### src/rtl/buffer_access_arbiter.sv
// buffer_access_arbiter
//
// Round-robin owner selection for a shared single-port buffer. Each cycle one
// of MUX_NUM requestors may own the buffer address/data mux; the winner is
// registered into gnt/sel/sel_valid and drives the mux in the following cycle.
// Granted reads are tracked through an RD_LAT-deep pipeline so that the
// returning R_data can be tagged with its owner (rvalid/rsel).
//
// Ports:
//   clk       rising-edge clock
//   rst       synchronous active-high reset
//   req       per-requestor access request (level)
//   rd        per-requestor access type qualifying req: 1 = read, 0 = write
//   lock      per-requestor burst hold, effective while owner and req high
//   gnt       one-hot registered grant (zero when idle)
//   sel       binary index of the current owner, holds when idle
//   sel_valid gnt is non-zero, an access happens this cycle
//   rvalid    one-hot owner of buffer R_data this cycle
//   rsel      binary index of the rvalid owner
//
// Handshake: req[i] is a level request that must stay high (with rd[i] and the
// requestor's addr/data stable) until the requestor observes gnt[i]. Every
// cycle with gnt[i]=1 is exactly one buffer access; there is no backpressure
// on the read return path, so rvalid is a pure valid with no ready.

module buffer_access_arbiter #(
  parameter int MUX_NUM  = 64,
  parameter int SELECT_W = $clog2(MUX_NUM),
  parameter int RD_LAT   = 1
) (
  input  logic                clk,
  input  logic                rst,
  input  logic [MUX_NUM-1:0]  req,
  input  logic [MUX_NUM-1:0]  rd,
  input  logic [MUX_NUM-1:0]  lock,
  output logic [MUX_NUM-1:0]  gnt,
  output logic [SELECT_W-1:0] sel,
  output logic                sel_valid,
  output logic [MUX_NUM-1:0]  rvalid,
  output logic [SELECT_W-1:0] rsel
);

  localparam int unsigned MUX_U = MUX_NUM;
  localparam logic [MUX_NUM-1:0] ONE_HOT0 = MUX_NUM'(1);

  // (base + off) mod MUX_NUM, valid for off < MUX_NUM and any MUX_NUM,
  // not only powers of two.
  function automatic logic [SELECT_W-1:0] wrap_add(
    input logic [SELECT_W-1:0] base,
    input int unsigned         off
  );
    int unsigned s;
    s = {{(32-SELECT_W){1'b0}}, base} + off;
    if (s >= MUX_U) s = s - MUX_U;
    return s[SELECT_W-1:0];
  endfunction

  // Round-robin pointer: index with highest priority in the next search.
  logic [SELECT_W-1:0] ptr;

  logic                hold;
  logic                found;
  logic [SELECT_W-1:0] win;
  logic [SELECT_W-1:0] cand;
  logic [MUX_NUM-1:0]  nxt_gnt;
  logic [SELECT_W-1:0] nxt_sel;
  logic                nxt_valid;
  logic [SELECT_W-1:0] nxt_ptr;

  always_comb begin
    hold      = sel_valid && lock[sel] && req[sel];
    found     = 1'b0;
    win       = ptr;
    cand      = ptr;
    nxt_gnt   = '0;
    nxt_sel   = sel;
    nxt_valid = 1'b0;
    nxt_ptr   = ptr;

    // First requester at or after the pointer, wrapping around.
    for (int unsigned k = 0; k < MUX_U; k++) begin
      cand = wrap_add(ptr, k);
      if (!found && req[cand]) begin
        found = 1'b1;
        win   = cand;
      end
    end

    if (hold) begin
      // Locked burst: keep the owner, leave the pointer where it is.
      nxt_gnt   = gnt;
      nxt_valid = 1'b1;
    end else if (found) begin
      nxt_gnt   = ONE_HOT0 << win;
      nxt_sel   = win;
      nxt_valid = 1'b1;
      nxt_ptr   = wrap_add(win, 1);
    end
  end

  always_ff @(posedge clk) begin
    if (rst) begin
      gnt       <= '0;
      sel       <= '0;
      sel_valid <= 1'b0;
      ptr       <= '0;
    end else begin
      gnt       <= nxt_gnt;
      sel       <= nxt_sel;
      sel_valid <= nxt_valid;
      ptr       <= nxt_ptr;
    end
  end

  // Read tracking: a granted cycle that is a read enters the pipeline at the
  // end of that cycle; the tail of the pipeline is the owner of R_data.
  logic                rd_push;
  logic                rd_v   [RD_LAT];
  logic [SELECT_W-1:0] rd_idx [RD_LAT];

  assign rd_push = sel_valid && req[sel] && rd[sel];

  always_ff @(posedge clk) begin
    if (rst) begin
      for (int k = 0; k < RD_LAT; k++) begin
        rd_v[k]   <= 1'b0;
        rd_idx[k] <= '0;
      end
    end else begin
      rd_v[0]   <= rd_push;
      rd_idx[0] <= rd_push ? sel : '0;
      for (int k = 1; k < RD_LAT; k++) begin
        rd_v[k]   <= rd_v[k-1];
        rd_idx[k] <= rd_idx[k-1];
      end
    end
  end

  assign rvalid = rd_v[RD_LAT-1] ? (ONE_HOT0 << rd_idx[RD_LAT-1]) : '0;
  assign rsel   = rd_idx[RD_LAT-1];

endmodule

### config.mk
export PLATFORM = ihp-sg13g2
export DESIGN_NAME = buffer_access_arbiter
export DESIGN_NICKNAME = d
export VERILOG_FILES = /design/src/rtl/buffer_access_arbiter.sv
export SDC_FILE = /design/constraint.sdc
export NUM_CORES = 1
export LEC_CHECK = 0
export ABC_CLOCK_PERIOD_IN_PS = 8450
export BUFFER_PORTS_ARGS = -buffer_cell sg13g2_buf_1
export CORE_UTILIZATION = 41
export CTS_BUF_LIST = sg13g2_buf_8
export DETAILED_ROUTE_END_ITERATION = 10
export GPL_ROUTABILITY_DRIVEN = 0
export PLACE_DENSITY_LB_ADDON = 0.3
export SLEW_MARGIN = 20
export SYNTH_ARGS = -nofsm -noshare
export SYNTH_HDL_FRONTEND = slang
export SYNTH_SLANG_ARGS = --single-unit
export TNS_END_PERCENT = 10
### constraint.sdc
create_clock -name clk -period 8.45 [get_ports clk]
set_clock_uncertainty 0.2 [all_clocks]
set_input_delay 0.845 -clock clk [delete_from_list [all_inputs] [get_ports clk]]
set_output_delay 0.845 -clock clk [all_outputs]
set_load 0.005 [all_outputs]
Word level (Yosys, flattened, before mapping) --
Memory sizes are Yosys's and may differ from the RTL's. Index checks and enable logic that the tools add are counted.
Operators by class: add/sub/neg operators 129, magnitude comparators 130, shifts and indexed selects 2, mux-type cells 339, bitwise logic cells 1, reduce and logical (&&, ||, !) cells 133
Operator list (number):
- $mux W6 | 131
- $lt A6 B7 Y1 const B | 65
- $ge A7 B7 Y1 const B | 64
- $bmux W1 S6 | 67
- $sub A6 B1 Y6 const B | 65
- $add A6 B6 Y7 const B | 32
- $mux W1 | 139
- $mux W64 | 2
- $shl A1 B6 Y64 const A | 2
- $add A6 B5 Y7 const B | 16
- $logic_and A1 B1 Y1 | 67
- $logic_not A1 Y1 | 63
- $add A6 B4 Y7 const B | 8
- $add A6 B3 Y7 const B | 4
- $add A6 B1 Y7 const B | 2
- $add A6 B2 Y7 const B | 2
- $ge A6 B7 Y1 const B | 1
- $reduce_or A6 Y1 | 1
- $reduce_and A2 Y1 | 1
- $not A1 Y1 | 1
- $reduce_or A1 Y1 | 1
Storage, ports and cells: register bits 77, bits in writable memories 7, output and inout port bits 141, logic and storage cells 740, memories kept 2
Memory list:
- rd_idx | words 1, width 6, read ports 1, clocked after memory_dff 0, wr ports 1, RTL line 119 | logic [SELECT_W-1:0] rd_idx [RD_LAT];
- rd_v | words 1, width 1, read ports 1, clocked after memory_dff 0, wr ports 1, RTL line 118 | logic rd_v [RD_LAT];

Depth between registers and ports, before layout --
Gate-level depths: netlist of run 1.
depth in word-level cells 197, mapped depth 38, gate-level depth less buffers 21

Least setup slack after synthesis of run 1 --
Ideal clock, no wire load.
path kind in2reg, start point input port req[32], end point register gnt[19], arrival time 4.451 ns, data required time 8.122 ns, slack 3.671 ns, stages 31, buffers on the path 11, cells stage by stage buf_1 -> mux4_1 -> buf_2 -> mux4_1 -> a22oi_1 -> buf_2 -> and4_1 -> buf_8 -> and4_1 -> buf_8 -> nand4_1 -> buf_4 -> or4_1 -> buf_2 -> nor2_1 -> buf_4 -> nand2_1 -> mux2_1 -> a22oi_1 -> and2_2 -> a221oi_1 -> nand3b_1 -> a221oi_1 -> or3_1 -> buf_4 -> a21oi_2 -> or2_1 -> buf_4 -> nand3b_1 -> buf_4 -> o21ai_1
Between the ends: cells in the longest elaborated chain, start to end 194, elaborated cells between the ends (all ways) 387
RTL lines:
- from (decl) | RTL line 33 | input logic [MUX_NUM-1:0] req,
- $bmux W1 S6 | RTL line 83 | if (!found && req[cand]) begin
- $mux W1 (implied by the code) | RTL line 83
- $mux W1 | RTL line 83
- $logic_not A1 Y1 | RTL line 83
- $logic_and A1 B1 Y1 | RTL line 83
- $mux W1 | RTL line 83
- $logic_not A1 Y1 | RTL line 83
- $logic_and A1 B1 Y1 | RTL line 83
- [178 not listed]
- $logic_not A1 Y1 | RTL line 83
- $logic_and A1 B1 Y1 | RTL line 83
- $mux W1 | RTL line 83
- $logic_not A1 Y1 | RTL line 83
- $logic_and A1 B1 Y1 | RTL line 83
- $mux W6 | RTL line 83
- $shl A1 B6 Y64 | RTL line 94 | nxt_gnt = ONE_HOT0 << win;
- $mux W64 | RTL line 93 | end else if (found) begin
- to (signal assigned) | RTL line 108 | gnt <= nxt_gnt;
- to (decl) | RTL line 36 | output logic [MUX_NUM-1:0] gnt,
Several ways; a longest one is shown, not always the timed one. The select of a mux whose other input is x is not followed. A chain may end at the register's enable or synchronous reset.

Final worst setup path of run 1 --
start point register ptr[1], end point register gnt[44]
Between the ends: cells in the longest elaborated chain, start to end 196, elaborated cells between the ends (all ways) 639
RTL lines:
- from (decl) | RTL line 59 | logic [SELECT_W-1:0] ptr;
- from (signal assigned) | RTL line 111 | ptr <= nxt_ptr;
- parallel branches: the longest is 195 deep, another holds $add A6 B1 Y7
- $mux W64 (*) | RTL line 93
Mark *: on every way between the ends. The select of a mux whose other input is x is not followed.

==> impl_metrics.yaml, run 1 <==
synth:
  synth_comb_area_leader: "multiplexers"
  yosysSeqAreaShare: 0.109
  yosysWarningCount: 1
  synth_xor_area_frac: 0.0249
  syn_inst: 2642
  synth-seq-cells: 84
  syn_area_per_cell_um2: 14.3
  synth-main-ff-cell: "dfrbpq_1"
  synth_cell_types: 44
  netlist_area_um2: 37900
  synth_compound_area_frac: 0.128
  muxShareOfSynthArea: 0.336
  yosys.area_share.simple: 0.241
sta:
  max_freq_mhz: 136
  slew_viol_final: 0
  slew_headroom: 0.638
  fin_crit_ns: 7.38
  final_hold_viol_count: 0
  finalSetupViolCount: 0
  worst_pin_slew_ns: 0.907
  finalCritPeriodShare: 0.873
  tns_ns: 0
  drv_fanout: 1
  rsz0062_at_grt: "no"
global_routing:
  antenna_found_initial: 0
  grt_usage: 0.132
  grt_pass1_vias: 21657
  grt_pass1_wl_um: 174000
  grt_max_degree: 17
  overflow: 0
power:
  p_per_area_nw_per_um2: 187
  leakagePower_nw: 3520
  switchingPower_w: 0.00381
  max-vdd-ir-drop_mv: 5.62
  pwr-share-comb: 0.869
  clkPwrFrac: 0.037
  p_int_w: 0.00324
  sw_frac_of_total: 0.540
  seqPwrFrac: 0.094
die:
  start_util: 0.413
  num_rows: 80
  dieArea_um2: 115000
  die_y_um: 339
  tap_cells: 0
  core_um2: 91700
  fp.dieW_um: 339
  ios: 335
critical_path:
  endpoint_kind: "flip-flop"
  slowest_stage: "nor4_1"
  slowest_delay_ns: 0.61
  worstSetupPathType: "reg -> reg"
  r2r_end: "gnt[44]"
  r2r_cells: 28
  critical_path_arrival_ns: 7.27
  cp.required_ns: 8.35
  r2r_start: "ptr[1]"
  rrSetupSlack_ns: 1.07
  path_max_fanout: 8
  worst_setup_path_start_kind: "flip-flop"
  crit_top_cell: "buf_1"
cells_and_area:
  fill_cells: 5793
  layout_common_cells: "571 x buf_1, 264 x mux4_1, 232 x nor2_1, 223 x nand2_1, 167 x o21ai_1"
  regArea_um2: 4120
  antenna_cells: 0
  finalNetCount: 3043
  drive_gt1_frac: 0.0238
  multi_input_area_um2: 27700
  fin_util: 0.411
  areaGrowthSynthToFinish_pct: -0.426
  layout_commonest_cell: "buf_1"
worst_hold_path:
  holdCritPathClass: "reg -> reg"
  worstHoldPathCells: 2
  worstHoldEndpoint: "gnt[10]"
  hp-start: "gnt[10]"
clocking:
  cts_hold_buf: 0
  cts_resized: 0
  clk_pin_slew_ns: 0.03
  numCtsBuffers: 17
  htree_levels: 4
  insertion_delay_ns: 0.23
  cts_setup_buffers: 0
  clockBufferDepth: 2
  cts_tree: "done"
  clock_sinks: 84
  cts.root.buffer_cell: "buf_8"
placement:
  numPortBuffers: 334
  place_hpwl_um: 103000
drt:
  viasPerCell: 7.85
  post_drt_wl_per_cell_um: 42.5
  drt-total-wl_um: 122000
  drtIter0Drc: 2100
  wl_metal4_um: 14300
  final_antenna_net_count: 0
  vias: 22457
  drt-metal2-wl_um: 50300
  dr.pass1.iters: 5
  drc_errors: 0
  wl_metal3_um: 56300
status:
  violations: "fanout limit"
  status: "finished, violations left"
job:
  maxCapViolCount: 0
power groups by stage:
stage / Sequential (W) / Combinational (W) / Clock [W]
3_5_place_dp: 0.000665 / 0.00592 / 0
4_1_cts: 0.000660 / 0.00593 / 0.000264
2_1_floorplan: 0.000640 / 0.00490 / 0
5_1_grt: 0.000665 / 0.00643 / 0.000278
3_3_place_gp: 0.000664 / 0.00585 / 0
6_report: 0.000659 / 0.00613 / 0.000263
worst max path at each step:
| stage | end | from | slack (ns) |
|---|---|---|---|
| floorplan | gnt[19] | req[32] | 3.67 |
| global placement | gnt[44] | ptr[1] | 1.66 |
| detailed placement | gnt[37] | ptr[1] | 1.39 |
| CTS | gnt[44] | ptr[1] | 1.36 |
| global route | gnt[44] | ptr[1] | 0.78 |
| finish | gnt[44] | ptr[1] | 1.07 |
stage by stage:
step                      setup slack [ns]  hold slack, ns  power (W)  cells  cell area [um^2]
after floorplan                       3.67          0.0697    0.00554   2725             38500
after global placement                1.66          0.0724    0.00651   2830             37300
after detailed placement              1.39          0.0765    0.00659   2830             37300
after CTS                             1.36          0.0851    0.00685   2859             37700
after global routing                 0.780          0.0967    0.00737   2859             37700
final                                 1.07          0.0834    0.00705   2859             37700
critical path, delay by kind of cell (launching register included):
kind / cells / cell delay, ns
compound gates: 4 / 0.67
simple gates: 11 / 3.21
buf+inv: 11 / 2.45
flops: 1 / 0.21
mux: 2 / 0.49
cell usage after synthesis, types with 20 or more instances:
cell,n,area (um^2)
mux4_1,264,10100
nor2_1,232,1680
buf_1,229,1660
nand2_1,223,1620
o21ai_1,167,1520
mux2_1,148,2690
a21oi_1,145,1320
inv_1,126,686
buf_2,105,953
nand3_1,105,953
dfrbpq_1,84,4120
and2_1,76,689
buf_4,75,1090
a22oi_1,63,683
a221oi_1,61,885
xnor2_1,61,885
nor3_1,53,481
nand2b_1,44,399
nand4_1,44,479
buf_8,42,991
nor2b_1,41,372
nor4_1,38,414
or2_1,38,345
a21o_1,31,394
nand3b_1,20,254
metal layers:
metal   part of all wire  track usage
Metal2              0.41        0.297
Metal5            0.0051      0.00115
Metal4              0.12       0.0208
Metal3              0.46        0.216
kinds of logic after synthesis:
| kind of cell | count (synthesis) |
|---|---|
| compound gates | 472 |
| xor+xnor | 65 |
| buf+inv | 595 |
| flops | 84 |
| mux | 412 |
| other cells | 1 |
| simple gates | 1013 |
final cells by class:
cell class | instances | area share
sequential | 84 | 0.109
clock buffer | 17 | 0.0106
clock inverter | 12 | 0.00173
tie | 84 | 0.0162
multi-input combinational | 1962 | 0.734
timing repair buffer | 571 | 0.110
inverter | 129 | 0.0187
registers in the layout, summed over array words and instances (netlist names):
name and flops:
rd_idx 6, gnt 64, sel 6, sel_valid 1, ptr 6, rd_v 1
No activity file was read; power rests on OpenSTA's default activity.
==> run 2: changes to the inputs <==
--- a/config.mk
+++ b/config.mk
@@ -8,7 +8,6 @@
 export ABC_CLOCK_PERIOD_IN_PS = 8450
 export BUFFER_PORTS_ARGS = -buffer_cell sg13g2_buf_1
 export CORE_UTILIZATION = 41
-export CTS_BUF_LIST = sg13g2_buf_8
 export DETAILED_ROUTE_END_ITERATION = 10
 export GPL_ROUTABILITY_DRIVEN = 0
 export PLACE_DENSITY_LB_ADDON = 0.3
==> run 2 against run 1 <==
Compared with the run above: the run still ends with fanout limit unresolved; hold slack got worse by 0.0023 ns; design area increased by 0.98%; clock power increased by 64%; total power increased by 2.5%; sequential share of layout area decreased by 0.11 points; wire length increased by 0.12%; combinational power about the same; final cell count unchanged; critical path depth unchanged; sequential cell count unchanged; core utilization increased by 0.40 points; largest cell class unchanged; largest power group unchanged.
==> impl_metrics.yaml, run 2 (synthesis results as in run 1) <==
clocking:
  cts_tree: "done"
  numCtsBuffers: 17
  clock_sinks: 84
  clk_pin_slew_ns: 0.03
  insertion_delay_ns: 0.22
  clockBufferDepth: 2
  cts_resized: 0
  cts_setup_buffers: 0
  htree_levels: 4
  cts.root.buffer_cell: "buf_16"
  cts_hold_buf: 0
critical_path:
  path_max_fanout: 8
  worst_setup_path_start_kind: "flip-flop"
  cp.required_ns: 8.33
  critical_path_arrival_ns: 7.23
  endpoint_kind: "flip-flop"
  slowest_stage: "nor4_1"
  slowest_delay_ns: 0.58
  crit_top_cell: "buf_1"
  worstSetupPathType: "reg -> reg"
global_routing:
  antenna_found_initial: 0
  grt_pass1_wl_um: 174000
  grt_max_degree: 17
  grt_pass1_vias: 21685
  grt_usage: 0.132
  overflow: 0
sta:
  rsz0062_at_grt: "no"
  setup_slack_ns: 1.10
  slew_viol_final: 0
  max_freq_mhz: 136
  whs_ns: 0.0811
  finalCritPeriodShare: 0.870
  drv_fanout: 1
  tns_ns: 0
  slew_headroom: 0.615
  worst_pin_slew_ns: 0.965
  final_hold_viol_count: 0
  fin_crit_ns: 7.35
  finalSetupViolCount: 0
worst_hold_path:
  holdCritPathClass: "reg -> reg"
drt:
  drtIter0Drc: 2189
  viasPerCell: 7.85
  drc_errors: 0
  dr.pass1.iters: 5
  post_drt_wl_per_cell_um: 42.6
  final_antenna_net_count: 0
  vias: 22456
  drt-total-wl_um: 122000
power:
  p_per_area_nw_per_um2: 190
  leakagePower_nw: 3510
  fin_total_pwr_w: 0.00722
  max-vdd-ir-drop_mv: 5.57
status:
  violations: "fanout limit"
  status: "finished, violations left"
die:
  tap_cells: 0
  core_um2: 91700
  ios: 335
  fp.dieW_um: 339
  dieArea_um2: 115000
  start_util: 0.413
  die_y_um: 339
  num_rows: 80
cells_and_area:
  drive_gt1_frac: 0.0238
  areaGrowthSynthToFinish_pct: 0.551
  fill_cells: 5742
  layout_common_cells: "571 x buf_1, 264 x mux4_1, 232 x nor2_1, 223 x nand2_1, 167 x o21ai_1"
  largest_register_ffs: 64
  antenna_cells: 0
  regMostFlops: "gnt"
  finalNetCount: 3043
  layout_commonest_cell: "buf_1"
job:
  maxCapViolCount: 0
placement:
  place_ws_ns: 1.39
  place_hpwl_um: 103000
  numPortBuffers: 334
## run 2: final cells by class
class | count | area (um^2) | share of cell area
multi-input cells | 1962 | 27700 | 0.727
repair buffers | 571 | 4140 | 0.109
flip-flops and latches | 84 | 4120 | 0.108
clock buffers | 17 | 771 | 0.0202
inverters | 129 | 708 | 0.0186
tie cells | 84 | 610 | 0.0160
clock inverters | 12 | 65.3 | 0.00171
## run 2: path summary, 6_finish.rpt
path	start	endpoint	slack, ns	depth (start not counted)
setup / recovery	ptr[1]	gnt[36]	1.10	28
hold / removal	gnt[3]	gnt[3]	0.08	2
setup reg to reg	ptr[1]	gnt[36]	1.10	28
hold reg to reg	gnt[3]	gnt[3]	0.08	2
## run 2: layer usage
| layer | GRT usage | vias up | wire length, um |
|---|---|---|---|
| Metal5 | 0.00115 | - | 713 |
| Metal4 | 0.0213 | 62 | 14200 |
| Metal3 | 0.216 | 1454 | 56400 |
| Metal2 | 0.297 | 10802 | 50400 |
| Metal1 | - | 10138 | - |
## run 2: where the power goes
part	internal [W]	switching, W
Clock	0.000294	0.000134
Combinational	0.00247	0.00366
Sequential	0.000620	0.0000402
Total	0.00338	0.00384
## run 2: critical path: cells and delay by family (launching register included)
kind / cells / cell delay [ns]
buffers and inverters: 11 / 2.45
muxes: 2 / 0.49
AOI/OAI and AO/OA: 4 / 0.67
DFF: 1 / 0.21
and+or+nand+nor: 11 / 3.16
## run 2: stage by stage
step	util	std cells	area, um^2
finish	0.415	2859	38100
CTS	0.415	2859	38100
global route	0.415	2859	38100
global placement	0.406	2830	37300
floorplan	-	2725	38500
detailed placement	0.406	2830	37300
==> run 3: changes to the inputs <==
--- a/config.mk
+++ b/config.mk
@@ -10,6 +10,8 @@
 export CORE_UTILIZATION = 41
 export DETAILED_ROUTE_END_ITERATION = 10
 export GPL_ROUTABILITY_DRIVEN = 0
+export GPL_TIMING_DRIVEN = 0
+export MAX_ROUTING_LAYER = Metal4
 export PLACE_DENSITY_LB_ADDON = 0.3
 export SLEW_MARGIN = 20
 export SYNTH_ARGS = -nofsm -noshare
==> run 3 against run 2 <==
Compared with the run above: the run still ends with fanout limit unresolved; hold slack about the same; final cell count increased by 12%; design area rose by 12%; global-route usage grew 7.5 points; first-iteration DRC count rose by 22%; core utilization increased by 4.9 points; sequential cell count did not move; register-to-register slack got worse by 0.32 ns; non-clock buffer count grew 346; critical path type unchanged; largest power group unchanged.
==> impl_metrics.yaml, run 3 (synthesis results as in run 1) <==
die:
  die_y_um: 339
  ios: 335
  start_util: 0.413
  dieArea_um2: 115000
  num_rows: 80
  core_um2: 91700
  tap_cells: 0
  fp.dieW_um: 339
power:
  fin_total_pwr_w: 0.00829
  leakagePower_nw: 3320
  p_per_area_nw_per_um2: 195
  max-vdd-ir-drop_mv: 5.46
drt:
  drt-total-wl_um: 138000
  final_antenna_net_count: 0
  dr.pass1.iters: 5
  post_drt_wl_per_cell_um: 43.0
  vias: 24655
  drtIter0Drc: 2675
  drc_errors: 0
  viasPerCell: 7.69
cells_and_area:
  layout_commonest_cell: "buf_1"
  regMostFlops: "gnt"
  antenna_cells: 0
  finalNetCount: 3389
  drive_gt1_frac: 0.0952
  layout_common_cells: "680 x buf_1, 264 x mux4_1, 232 x nor2_1, 223 x nand2_1, 167 x o21ai_1"
  largest_register_ffs: 64
  areaGrowthSynthToFinish_pct: 12.4
  fill_cells: 5530
  fin_util: 0.465
worst_hold_path:
  worstHoldEndpoint: "gnt[3]"
  hp-start: "gnt[3]"
  holdCritPathClass: "reg -> reg"
  worstHoldPathCells: 2
global_routing:
  grt_pass1_wl_um: 196000
  grt_pass1_vias: 23623
  antenna_found_initial: 0
  grt_max_degree: 17
  overflow: 0
  grt_usage: 0.207
critical_path:
  r2r_start: "ptr[1]"
  endpoint_kind: "flip-flop"
  worstSetupPathType: "reg -> reg"
  cp.required_ns: 8.34
  r2r_cells: 44
  critical_path_arrival_ns: 7.56
  path_max_fanout: 8
  rrSetupSlack_ns: 0.78
  slowest_stage: "nor4_2"
  r2r_end: "gnt[52]"
  crit_top_cell: "buf_1"
  slowest_delay_ns: 0.38
  worst_setup_path_start_kind: "flip-flop"
clocking:
  cts_tree: "done"
  cts.root.buffer_cell: "buf_16"
  cts_hold_buf: 0
  htree_levels: 4
  insertion_delay_ns: 0.21
  cts_resized: 0
  clk_pin_slew_ns: 0.03
  clock_sinks: 84
  numCtsBuffers: 17
  clockBufferDepth: 2
  cts_setup_buffers: 0
sta:
  setup_slack_ns: 0.782
  slew_headroom: 0.801
  fin_crit_ns: 7.67
  rsz0062_at_grt: "no"
  final_hold_viol_count: 0
  drv_fanout: 1
  worst_pin_slew_ns: 0.499
  tns_ns: 0
  max_freq_mhz: 130
  finalCritPeriodShare: 0.907
  slew_viol_final: 0
  finalSetupViolCount: 0
status:
  status: "finished, violations left"
  violations: "fanout limit"
placement:
  place_hpwl_um: 119000
  numPortBuffers: 269
  place_ws_ns: 1.01
job:
  maxCapViolCount: 0
[run 3: cell type report]
cell class                      count  area, um^2  area share
Clock buffer                       17         771      0.0181
Buffer                            466        5370       0.126
Clock inverter                     12        65.3     0.00153
Multi-Input combinational cell   1962       27700       0.650
Tie cell                           84         610      0.0143
Timing Repair Buffer              451        3270      0.0768
Inverter                          129         708      0.0166
Sequential cell                    84        4120      0.0966
[run 3: worst max-delay path: cells and delay by family (launching register included)]
family / cells / cell delay, ns
DFF: 1 / 0.21
muxes: 3 / 0.63
xor gates and xnor gates: 1 / 0.11
AOI/OAI and AO/OA: 3 / 0.46
and+or+nand+nor: 11 / 1.83
buffers and inverters: 26 / 4.07
[run 3: worst max path at each step]
stage	start	endpoint	slack [ns]	cells past startpoint
finish	ptr[1]	gnt[52]	0.78	44
global route	ptr[1]	gnt[52]	0.39	44
CTS	ptr[1]	gnt[52]	0.95	44
detailed placement	ptr[1]	gnt[53]	1.01	44
global placement	req[4]	sel[1]	2.86	29
floorplan	req[32]	gnt[19]	3.67	31
[run 3: per-stage QoR]
step / instances / area (um^2) / hold WS, ns
4_1_cts: 3205 / 42600 / 0.0829
6_report: 3205 / 42600 / 0.0811
5_1_grt: 3205 / 42600 / 0.0945
3_5_place_dp: 3176 / 41800 / 0.0758
2_1_floorplan: 2725 / 38500 / 0.0697
3_3_place_gp: 2994 / 40500 / 0.0712
[run 3: routing by layer]
layer,part of all wire,vias to the layer above,global-route usage,routed length [um]
Metal5,0,-,-,0
Metal4,0.12,0,0.0189,16600
Metal3,0.48,1943,0.256,65900
Metal2,0.40,11867,0.334,55400
Metal1,-,10845,-,-
[run 3: power breakdown]
part / switching, W / internal [W] / total (W)
combinational: 0.00408 / 0.00314 / 0.00722
sequential: 0.0000203 / 0.000620 / 0.000640
clock: 0.000137 / 0.000294 / 0.000434
